--- src/rtl/dff_pkg.sv ---
// Shared constants and width helpers for the register delay line.
// Index and count widths are forced to at least one bit so DEPTH=1 still elaborates.
package dff_pkg;

  localparam int DEFAULT_WIDTH = 8;
  localparam int DEFAULT_DEPTH = 4;

  function automatic int clog2_min1(input int n);
    int w;
    w = $clog2(n);
    return (w < 1) ? 1 : w;
  endfunction

  function automatic int tap_idx_w(input int depth);
    return clog2_min1(depth);
  endfunction

  function automatic int occ_cnt_w(input int depth);
    return clog2_min1(depth + 1);
  endfunction

endpackage

--- src/rtl/dff_stage.sv ---
// One data + valid register of the delay line.
// Priority on each edge: reset, then clear, then advance.
module dff_stage
  import dff_pkg::*;
#(
  parameter int               WIDTH     = DEFAULT_WIDTH,
  parameter logic [WIDTH-1:0] RESET_VAL = '0
) (
  input  logic             clk,
  input  logic             rst,
  input  logic             i_clr,
  input  logic             i_en,
  input  logic [WIDTH-1:0] i_d,
  input  logic             i_d_valid,
  output logic [WIDTH-1:0] o_q,
  output logic             o_q_valid
);

  logic [WIDTH-1:0] r_data;
  logic             r_valid;

  always_ff @(posedge clk) begin
    if (rst || i_clr) begin
      r_data  <= RESET_VAL;
      r_valid <= 1'b0;
    end else if (i_en) begin
      r_data  <= i_d;
      r_valid <= i_d_valid;
    end
  end

  assign o_q       = r_data;
  assign o_q_valid = r_valid;

endmodule

--- src/rtl/dff_delay_line.sv ---
// WIDTH-bit, DEPTH-stage retiming delay line with valid tracking, stall, flush,
// a selectable tap and a running count of valid stages.
module dff_delay_line
  import dff_pkg::*;
#(
  parameter int               WIDTH     = DEFAULT_WIDTH,
  parameter int               DEPTH     = DEFAULT_DEPTH,
  parameter logic [WIDTH-1:0] RESET_VAL = '0
) (
  input  logic                          clk,
  input  logic                          rst,
  input  logic                          en,
  input  logic                          flush,
  input  logic [WIDTH-1:0]              d,
  input  logic                          d_valid,
  input  logic [tap_idx_w(DEPTH)-1:0]   tap_sel,
  output logic [WIDTH-1:0]              q,
  output logic                          q_valid,
  output logic [WIDTH-1:0]              tap_q,
  output logic                          tap_valid,
  output logic [occ_cnt_w(DEPTH)-1:0]   occupancy,
  output logic                          full
);

  localparam int TAP_W = tap_idx_w(DEPTH);
  localparam int OCC_W = occ_cnt_w(DEPTH);

  logic [WIDTH-1:0] w_chain_d [DEPTH];
  logic             w_chain_v [DEPTH];
  logic [WIDTH-1:0] w_stage_q [DEPTH];
  logic             w_stage_v [DEPTH];
  logic [WIDTH-1:0] w_tap_q;
  logic             w_tap_v;
  logic [OCC_W-1:0] r_occ;

  assign w_chain_d[0] = d;
  assign w_chain_v[0] = d_valid;

  for (genvar gi = 0; gi < DEPTH; gi++) begin : g_stage
    if (gi > 0) begin : g_link
      assign w_chain_d[gi] = w_stage_q[gi-1];
      assign w_chain_v[gi] = w_stage_v[gi-1];
    end

    dff_stage #(
      .WIDTH     (WIDTH),
      .RESET_VAL (RESET_VAL)
    ) u_stage (
      .clk       (clk),
      .rst       (rst),
      .i_clr     (flush),
      .i_en      (en),
      .i_d       (w_chain_d[gi]),
      .i_d_valid (w_chain_v[gi]),
      .o_q       (w_stage_q[gi]),
      .o_q_valid (w_stage_v[gi])
    );
  end

  // Out-of-range selects (non-power-of-2 DEPTH) read as an empty reset stage.
  always_comb begin
    w_tap_q = RESET_VAL;
    w_tap_v = 1'b0;
    for (int i = 0; i < DEPTH; i++) begin
      if (tap_sel == TAP_W'(i)) begin
        w_tap_q = w_stage_q[i];
        w_tap_v = w_stage_v[i];
      end
    end
  end

  // Entry and exit are tracked together so the count stays within 0..DEPTH.
  always_ff @(posedge clk) begin
    if (rst || flush) begin
      r_occ <= '0;
    end else if (en) begin
      r_occ <= r_occ + OCC_W'(d_valid) - OCC_W'(w_stage_v[DEPTH-1]);
    end
  end

  assign q         = w_stage_q[DEPTH-1];
  assign q_valid   = w_stage_v[DEPTH-1];
  assign tap_q     = w_tap_q;
  assign tap_valid = w_tap_v;
  assign occupancy = r_occ;
  assign full      = (r_occ == OCC_W'(DEPTH));

endmodule

--- config.mk ---
export PLATFORM = asap7
export DESIGN_NAME = dff_delay_line
export DESIGN_NICKNAME = d
export VERILOG_FILES = /design/src/rtl/dff_pkg.sv /design/src/rtl/dff_stage.sv /design/src/rtl/dff_delay_line.sv
export SDC_FILE = /design/constraint.sdc
export NUM_CORES = 1
export LEC_CHECK = 0
export BUFFER_PORTS_ARGS = -buffer_cell BUFx4_ASAP7_75t_R
export CAP_MARGIN = 15
export CORE_ASPECT_RATIO = 1.75
export CORE_UTILIZATION = 28
export CORNER = TC
export DETAILED_ROUTE_END_ITERATION = 10
export HOLD_SLACK_MARGIN = 10.0
export PLACE_DENSITY = 0.44
export SYNTH_ARGS = -nofsm -noshare
export SYNTH_HDL_FRONTEND = slang
export SYNTH_HIERARCHICAL = 1
export SYNTH_MINIMUM_KEEP_SIZE = 0
export SYNTH_SLANG_ARGS = --single-unit
--- constraint.sdc ---
# times in ps, capacitances in fF
create_clock -name clk -period 340 [get_ports clk]
set_input_delay 34 -clock clk [delete_from_list [all_inputs] [get_ports clk]]
set_output_delay 34 -clock clk [all_outputs]
set_load 0.5 [all_outputs]
==> run metrics, run 1 <==
count of different cell masters after synthesis=18; synth warn=36; GR Util M2=8.49%; Synth top area share=33.7%; cts hold-fix bufs=0; Clock Tree Root=BUFx4; syn_nets=300; placed inst area=38.3 sq um; FMAX=3760 MHz; power per cell area=6680 nW/um^2; final period utilization=78.3%; RSZ-0062 raised after global routing=no; worst stage delay on the critical path=58 ps; crit path capture type=output port; Primary FF master, synth=DFFHQNx1; WP depth=5; Die Span Y=16.5 um; clock latency on the worst-skew pair=56 ps; crit path cell chain=INVx1 > NAND2x1 > OA211x2 > NOR2x2 > BUFx4; IO Port Bufs=36; Critical Path RT=306 ps; postcts setup bufs=0; Slew HR=58.2%; via/cell ratio=4.78; DR WL/cell=1.30 um; synth cell count leaders=INVx1, NOR2x1, DFFHQNx1; Final ANT Viol Nets=0; IO Count=37; setup_tns=0 ps; Mapped Cells=284; final routed DRC violation total=0; Tightest Pin Transition=134 ps; die width=10.3 um; Initial DRC Count=12; Syn Std Cell Area=33.8 sq um; gpl congestion=0.496; post-DP HPWL=428 um; number of global-route vias before repair=2,034; post-cts sizing count=0; TritonCTS clock tree=done; CTS Buf Count=5; clk sinks=39; leak pwr=37.0 nW; H-Tree Depth=2; first-pass GRT wire length=918 um; busiest metal layer after global routing=M3; synth top area cells=DFFHQNx1, OA21x2, NOR2x1; WP data arrival=232 ps; final WL=552 um; CP Launch Type=flop; critical path startpoint=g_stage[3].u_stage/o_q_valid$_SDFFE_PP0P_; syn_area_per_cell=0.119 sq um; Fin. Hold Viols=0; initial core utilization=28.6%; core box area=118 sq um; Slew Limit Fails=0; crit path kind=flop to output port; Seq/Total Area, Yosys=33.7%; post-route design area=39.1 sq um; CP Max Fanout=5; Crit Reg-Reg Startpoint=g_stage[3].u_stage/o_q_valid$_SDFFE_PP0P_; area leader, netlist=DFFHQNx1; Hold WS=16.5 ps; n_diodes=0; vias=2,020; Worst R2R End=occupancy[2]$_SDFFE_PP0P_; most common cell in the netlist=INVx1; FF-to-FF setup slack=81 ps; Synth async-reset ratio=0%; largest net degree at the start of global routing=49; CP endpoint=tap_valid; R2R depth=7; status=finished, final reports clean; final setup vio count=0; total grt overflow=0; nets=332; Hold WC Path Type=input port to flop; TritonRoute pass-1 iters=2; GR Util All Layers=4.25%; Worst-path clk slew=23 ps; buffers and inverters on the worst path=2; grt M3 use=8.72%; share of cells above drive strength 1=47.3%; Top Family by Delay on Critical Path=flip-flops; post-synthesis register bit count=39; M4 GRT Util=1.31%; Clock Path Buffers=2; post-layout min period=266 ps; slowest CP cell=DFFHQNx1; FP Rows=53; die area=170 sq um; max-cap violations=0; Setup Skew=2.27 ps; Layout area overhead=15.9%; VDD IR max=1.60 mV
-- through the flow --
step	utilization [%]	worst slack, ps	total power [mW]	std cells
detailed placement	32.4	77.3	0.182	415
global route	33.1	64.2	0.271	423
floorplan	-	87.2	0.177	284
CTS	33.1	70.1	0.265	423
global placement	32.4	81.1	0.182	415
finish	33.1	73.9	0.262	423
-- how the worst min path moves through the flow --
stage                                    from                        end  slack [ps]  cells past startpoint
CTS                                     flush  occupancy[0]$_SDFFE_PP0P_          14                      3
finish                                  flush  occupancy[0]$_SDFFE_PP0P_          16                      3
floorplan                               flush  occupancy[0]$_SDFFE_PP0P_          46                      2
global route                            flush  occupancy[0]$_SDFFE_PP0P_          14                      3
global placement    occupancy[2]$_SDFFE_PP0P_  occupancy[2]$_SDFFE_PP0P_          70                      2
detailed placement  occupancy[2]$_SDFFE_PP0P_  occupancy[2]$_SDFFE_PP0P_          70                      2
-- area by class of cell --
class | instances | area (sq um)
Clock buffer | 8 | 0.816
Fill cell | 618 | 79.1
Inverter | 59 | 2.58
Multi-Input combinational cell | 173 | 17.4
Sequential cell | 39 | 11.4
Tap cell | 106 | 3.09
Timing Repair Buffer | 38 | 3.91
-- logic make-up (layout without fill, tap and decap cells) --
group | count (synthesis) | in the layout | share of synthesized area, %
simple gates | 112 | 112 | 31.3
compound gates | 57 | 57 | 18.1
xor+xnor | 3 | 3 | 1.42
fa+ha+maj | 1 | 1 | 0.604
flops | 39 | 39 | 33.7
buf+inv | 72 | 105 | 14.9
-- worst reg2reg max path, stage delays in order, from the launching register on --
cell and delay (ps):
DFFHQNx1 58, INVx1 32, XNOR2x2 42, AND2x2 21, FAx1 23, XOR2x2 34, OAI21x1 12, AND3x1 27
-- power by group --
part / switching (mW) / internal, mW / leakage, nW
logic: 0.0190 / 0.0181 / 27.5
registers: 0.00141 / 0.137 / 8.57
clock network: 0.0459 / 0.0402 / 0.938
-- sequential cells by signal (all words and copies together), names as in the netlist --
| name | count |
|---|---|
| g_stage.u_stage/o_q | 32 |
| g_stage.u_stage/o_q_valid | 4 |
| occupancy | 3 |
-- layer usage --
layer | part of all wire (%) | wire (um) | vias to the layer above
M1 | - | - | 922
M2 | 41 | 226 | 1025
M3 | 50 | 274 | 48
M4 | 4.0 | 22 | 25
M5 | 5.3 | 29 | 0
M6 | 0 | 0 | 0
M7 | 0 | 0 | -
-- placed cells by master (no fill, tap or decap) --
cell type and instances:
XNOR2x2 2, AND2x2 33, BUFx3 1, OAI21x1 2
INVx1 59, OR3x1 2, OA21x2 36, OA211x2 19
BUFx2 1, BUFx4f 2, BUFx6f 1, NAND2x1 20
NOR2x1 41, BUFx4 41, AND2x4 4, DFFHQNx1 39
XOR2x2 1, NOR2x2 9, AND3x1 3, FAx1 1
Note: power is estimated with default switching activity, not from simulation.
==> run 2: changes to the inputs <==
- ABC_AREA: default -> 1
- PLACE_DENSITY: 0.44 -> 0.43
- clock period: 340 -> 253 ps (I/O delays scaled with it)
==> run metrics, run 2 <==
Hold WC Path Type=input port to flop; die area=198 sq um; Die Span Y=17.9 um; via/cell ratio=4.94; most common cell in the netlist=AOI21x1; Clock Path Buffers=2; Top Family by Delay on Critical Path=flip-flops; Synth top area share=28.2%; worst stage delay on the critical path=73 ps; vias=2,221; final period utilization=97.6%; synth top area cells=DFFHQNx1, NAND2x2, AOI21x1; GR Util All Layers=4.59%; Synth async-reset ratio=0%; total power=0.377 mW; Primary FF master, synth=DFFHQNx1; post-layout min period=247 ps; syn_area_per_cell=0.145 sq um; count of different cell masters after synthesis=22; Mapped Cells=278; Initial DRC Count=24; buffers and inverters on the worst path=2; synth cell count leaders=AOI21x1, NAND2x2, DFFHQNx1, NAND2x1, INVx8; Fin. Hold Viols=0; Placed Cells=430; power per cell area=7820 nW/um^2; slowest CP cell=DFFHQNx1; VDD IR max=2.46 mV; Psw=0.111 mW; FP Rows=58; combinational group share of total power=19.0%; Slew Limit Fails=0; DR WL/cell=1.54 um; crit path kind=flop to flop; status=finished, final reports clean; Clock Tree Root=BUFx4; post-synthesis register bit count=39; RSZ-0062 raised after global routing=yes; H-Tree Depth=2; Layout area overhead=19.7%; IO Port Bufs=36; Final ANT Viol Nets=0; post-DP HPWL=547 um; clock share of power=31.3%; final WL=695 um; synth warn=36; Sw Ratio=29.5%; initial core utilization=28.5%; Tightest Pin Transition=94.2 ps; largest net degree at the start of global routing=19; max-cap violations=0; crit path cell chain=INVx8 > XOR2x2 > NOR2x1 > FAx1 > INVx1 > OAI21x1 > OAI21x1 > NAND2x1 > NOR2x1; nets=349; n_diodes=0; most common cell after layout, fill and taps aside=AOI21x1; CTS Buf Count=5; die width=11.1 um; FMAX=4050 MHz; WP data arrival=301 ps; area leader, netlist=DFFHQNx1; TritonCTS clock tree=done; internal power=0.266 mW; Slew HR=70.6%; Critical Path RT=307 ps; commonest non-fill, non-tap cells in the layout=AOI21x1, NAND2x2, BUFx4, NAND2x1, DFFHQNx1; Setup Skew=3.35 ps; leak pwr=50.3 nW; total grt overflow=0; filler instances=687; number of global-route vias before repair=2,193; CP Max Fanout=2; Worst-path clk slew=24 ps; sequential share of power=49.7%; flip-flop count of the largest register after layout=32; Post-Layout Cell Count=450; Syn Std Cell Area=40.3 sq um; clock latency on the worst-skew pair=57 ps; first-pass GRT wire length=1120 um; share of cells above drive strength 1=47.9%; postcts setup bufs=0; crit path capture type=flop; clk sinks=39; syn_nets=294; core box area=141 sq um; CP Launch Type=flop; final setup vio count=0; final routed DRC violation total=0; IO Count=37; Seq/Total Area, Yosys=28.2%; gpl congestion=0.513; TritonRoute pass-1 iters=2
[run 2: cell count changes in the layout (fill, tap and decap cells not counted), moves of 5 or more]
cell / before / now
BUFx2: 1 / 13
OA211x2: 19 / 1
AND2x2: 33 / 0
NAND2x1: 20 / 39
NOR2x1: 41 / 13
AOI21x1: 0 / 46
NOR2x2: 9 / 1
INVx1: 59 / 22
OA21x2: 36 / 9
AOI22x1: 0 / 9
INVx2: 0 / 5
INVx8: 0 / 32
NAND2x2: 0 / 41
[run 2: final timing paths]
kind,endpoint,cells after the start,from,slack (ps)
hold / removal,g_stage[0].u_stage/o_q[0]$_SDFFE_PP0P_,4,d[0],12
setup reg to reg,occupancy[2]$_SDFFE_PP0P_,9,g_stage[3].u_stage/o_q_valid$_SDFFE_PP0P_,6
setup / recovery,occupancy[2]$_SDFFE_PP0P_,9,g_stage[3].u_stage/o_q_valid$_SDFFE_PP0P_,6
hold reg to reg,g_stage[1].u_stage/o_q[4]$_SDFFE_PP0P_,3,g_stage[0].u_stage/o_q[4]$_SDFFE_PP0P_,68
[run 2: metal layers]
layer / GRT usage [%] / part of all wire, % / vias up / routed length [um]
M1: - / - / 950 / -
M2: 9.02 / 37 / 1176 / 260
M3: 10.1 / 54 / 70 / 378
M4: 1.24 / 4.3 / 25 / 30
M5: 1.74 / 3.5 / 0 / 24
M6: 0 / 0 / 0 / 0
M7: 0 / 0 / - / 0
[run 2: power groups by stage]
stage | clock [mW] | sequential (mW) | combinational [mW]
final | 0.118 | 0.187 | 0.0715
after global routing | 0.126 | 0.188 | 0.0758
after CTS | 0.122 | 0.187 | 0.0729
after detailed placement | 0 | 0.195 | 0.0701
after global placement | 0 | 0.195 | 0.0700
after floorplan | 0 | 0.195 | 0.0542
[run 2: kinds of logic after synthesis]
| family | synth area share [%] |
|---|---|
| flops | 28.2 |
| xor+xnor | 0.796 |
| simple gates | 27.3 |
| fa+ha+maj | 0.506 |
| compound gates | 20.0 |
| buf+inv | 23.2 |
[run 2: stage by stage]
step	area (sq um)	hold slack [ps]	utilization, %	worst slack [ps]	TNS [ps]
5_1_grt	48.3	10.7	34.2	-3.02	-5.42
6_report	48.3	12.0	34.2	6.02	0
3_5_place_dp	46.6	58.6	33.0	3.76	0
2_1_floorplan	40.3	32.5	-	5.19	0
3_3_place_gp	46.6	58.2	33.0	5.88	0
4_1_cts	48.2	10.5	34.1	2.02	0
[run 2: layout make-up]
type                    instances  area (sq um)  area share (%)
clock buffers                   8         0.816            1.69
inverters                      63          7.67            15.9
multi-input cells             168          19.6            40.6
flip-flops and latches         39          11.4            23.6
well taps                     116          3.38            7.01
repair buffers                 56          5.42            11.2
[run 2: worst min-delay path, stage by stage]
cell and delay [ps]:
BUFx2 15, BUFx4 24, NAND2x1 10, AOI21x1 9
[run 2: what timing repair did]
| item | CTS | global route |
|---|---|---|
| gates resized for setup | 0 | 0 |
| endpoints found under the hold margin | 10 | 1 |
| hold buffers | 11 | 1 |
| setup endpoints to repair | 0 | 2 |
==> run 3: changes to the inputs <==
- PLACE_DENSITY: 0.43 -> default
- PLACE_DENSITY_LB_ADDON: default -> 0.15
==> run metrics, run 3 (same netlist as run 2, synthesis figures left out) <==
DR WL/cell=1.43 um; Clock Tree Root=BUFx4; internal power=0.252 mW; largest net degree at the start of global routing=20; Initial DRC Count=27; power per cell area=7420 nW/um^2; most common cell after layout, fill and taps aside=AOI21x1; leak pwr=49.9 nW; flip-flop count of the largest register after layout=32; gpl congestion=0.525; CTS Buf Count=5; Final ANT Viol Nets=0; Placed Cells=430; WP data arrival=301 ps; TritonCTS clock tree=done; via/cell ratio=4.75; FMAX=4050 MHz; Clock Path Buffers=2; Layout area overhead=19.0%; CP Max Fanout=2; Sw Ratio=29.3%; TritonRoute pass-1 iters=2; sequential share of power=52.7%; final setup vio count=0; Tightest Pin Transition=84.5 ps; n_diodes=0; Hold WC Path Type=input port to flop; worst stage delay on the critical path=73 ps; Worst-path clk slew=22 ps; GR Util All Layers=4.35%; total grt overflow=0; nets=348; vias=2,125; slowest CP cell=DFFHQNx1; VDD IR max=2.35 mV; post-DP HPWL=524 um; CP Launch Type=flop; Slew Limit Fails=0; IO Port Bufs=36; final WL=640 um; Die Span Y=17.9 um; crit path cell chain=INVx8 > XOR2x2 > NOR2x1 > FAx1 > INVx1 > OAI21x1 > OAI21x1 > NAND2x1 > NOR2x1; filler instances=688; status=finished, final reports clean; core box area=141 sq um; post-cts sizing count=0; initial core utilization=28.5%; H-Tree Depth=2; number of global-route vias before repair=2,160; final routed DRC violation total=0; post-layout min period=247 ps; crit path kind=flop to flop; Slew HR=73.6%; final period utilization=97.6%; commonest non-fill, non-tap cells in the layout=AOI21x1, NAND2x2, BUFx4, NAND2x1, DFFHQNx1; max-cap violations=0; first-pass GRT wire length=1070 um; Fin. Hold Viols=0; clock share of power=27.4%; clock latency on the worst-skew pair=55 ps; clk sinks=39; Critical Path RT=307 ps; Post-Layout Cell Count=447; die area=198 sq um; share of cells above drive strength 1=47.4%; die width=11.1 um; Psw=0.104 mW; crit path capture type=flop; combinational group share of total power=19.9%; FP Rows=58; IO Count=37; Setup Skew=2.13 ps; RSZ-0062 raised after global routing=yes; Finished Core Util=34.0%
[run 3: changes by cell type in the layout (fill, tap and decap cells not counted)]
| cell | before | now |
|---|---|---|
| BUFx4f | 2 | 0 |
| BUFx2 | 13 | 12 |
[run 3: area by class of cell]
| class | count | area (sq um) | share of cell area [%] |
|---|---|---|---|
| Timing Repair Buffer | 55 | 5.35 | 11.2 |
| Tap cell | 116 | 3.38 | 7.05 |
| Sequential cell | 39 | 11.4 | 23.7 |
| Multi-Input combinational cell | 168 | 19.6 | 40.9 |
| Clock buffer | 6 | 0.583 | 1.22 |
| Inverter | 63 | 7.67 | 16.0 |
[run 3: per-layer routing]
layer  global-route usage, %  routed length [um]  up-vias
M1                         -                   -      946
M2                      8.68                 244     1106
M3                      9.35                 344       48
M4                      1.20                  22       25
M5                      1.82                  28        0
M6                         0                   0        0
M7                         0                   0        -
[run 3: stage by stage]
| step | worst slack, ps | total power [mW] | hold WS [ps] | instance area, sq um | TNS [ps] |
|---|---|---|---|---|---|
| after floorplan | 5.19 | 0.250 | 32.5 | 40.3 | 0 |
| after global placement | 4.47 | 0.265 | 58.1 | 46.6 | 0 |
| after detailed placement | 2.65 | 0.265 | 58.4 | 46.6 | 0 |
| after CTS | 4.32 | 0.362 | 10.2 | 47.9 | 0 |
| after global routing | -2.46 | 0.371 | 10.3 | 48.0 | -4.44 |
| final | 6.00 | 0.356 | 12.2 | 48.0 | 0 |
[run 3: critical path, delay by kind of cell (launching register included)]
family,cells,cell delay (ps)
AO/OA/AOI/OAI,2,36
XOR/XNOR,1,37
adder cells (fa/ha/maj),1,31
buffers and inverters,2,27
flip-flops,1,73
AND/OR/NAND/NOR,3,41
[run 3: timing repair]
item | CTS | global route
endpoints found under the setup margin | 0 | 2
hold buffers | 10 | 1
endpoints found under the hold margin | 10 | 1
setup buffers | 0 | 0
[run 3: final timing paths]
check	start	endpoint	slack (ps)	cells past startpoint
worst max-delay path	g_stage[3].u_stage/o_q_valid$_SDFFE_PP0P_	occupancy[2]$_SDFFE_PP0P_	6	9
worst min-delay path	rst	occupancy[0]$_SDFFE_PP0P_	12	4
worst max register to register	g_stage[3].u_stage/o_q_valid$_SDFFE_PP0P_	occupancy[2]$_SDFFE_PP0P_	6	9
worst min register to register	g_stage[1].u_stage/o_q[4]$_SDFFE_PP0P_	g_stage[2].u_stage/o_q[4]$_SDFFE_PP0P_	70	3
[run 3: power groups by stage]
stage                     Combinational, mW  Sequential (mW)  Clock (mW)
after floorplan                      0.0542            0.195           0
after global placement               0.0693            0.195           0
after detailed placement             0.0694            0.195           0
after CTS                            0.0721            0.188       0.103
after global routing                 0.0747            0.188       0.108
final                                0.0708            0.188      0.0976
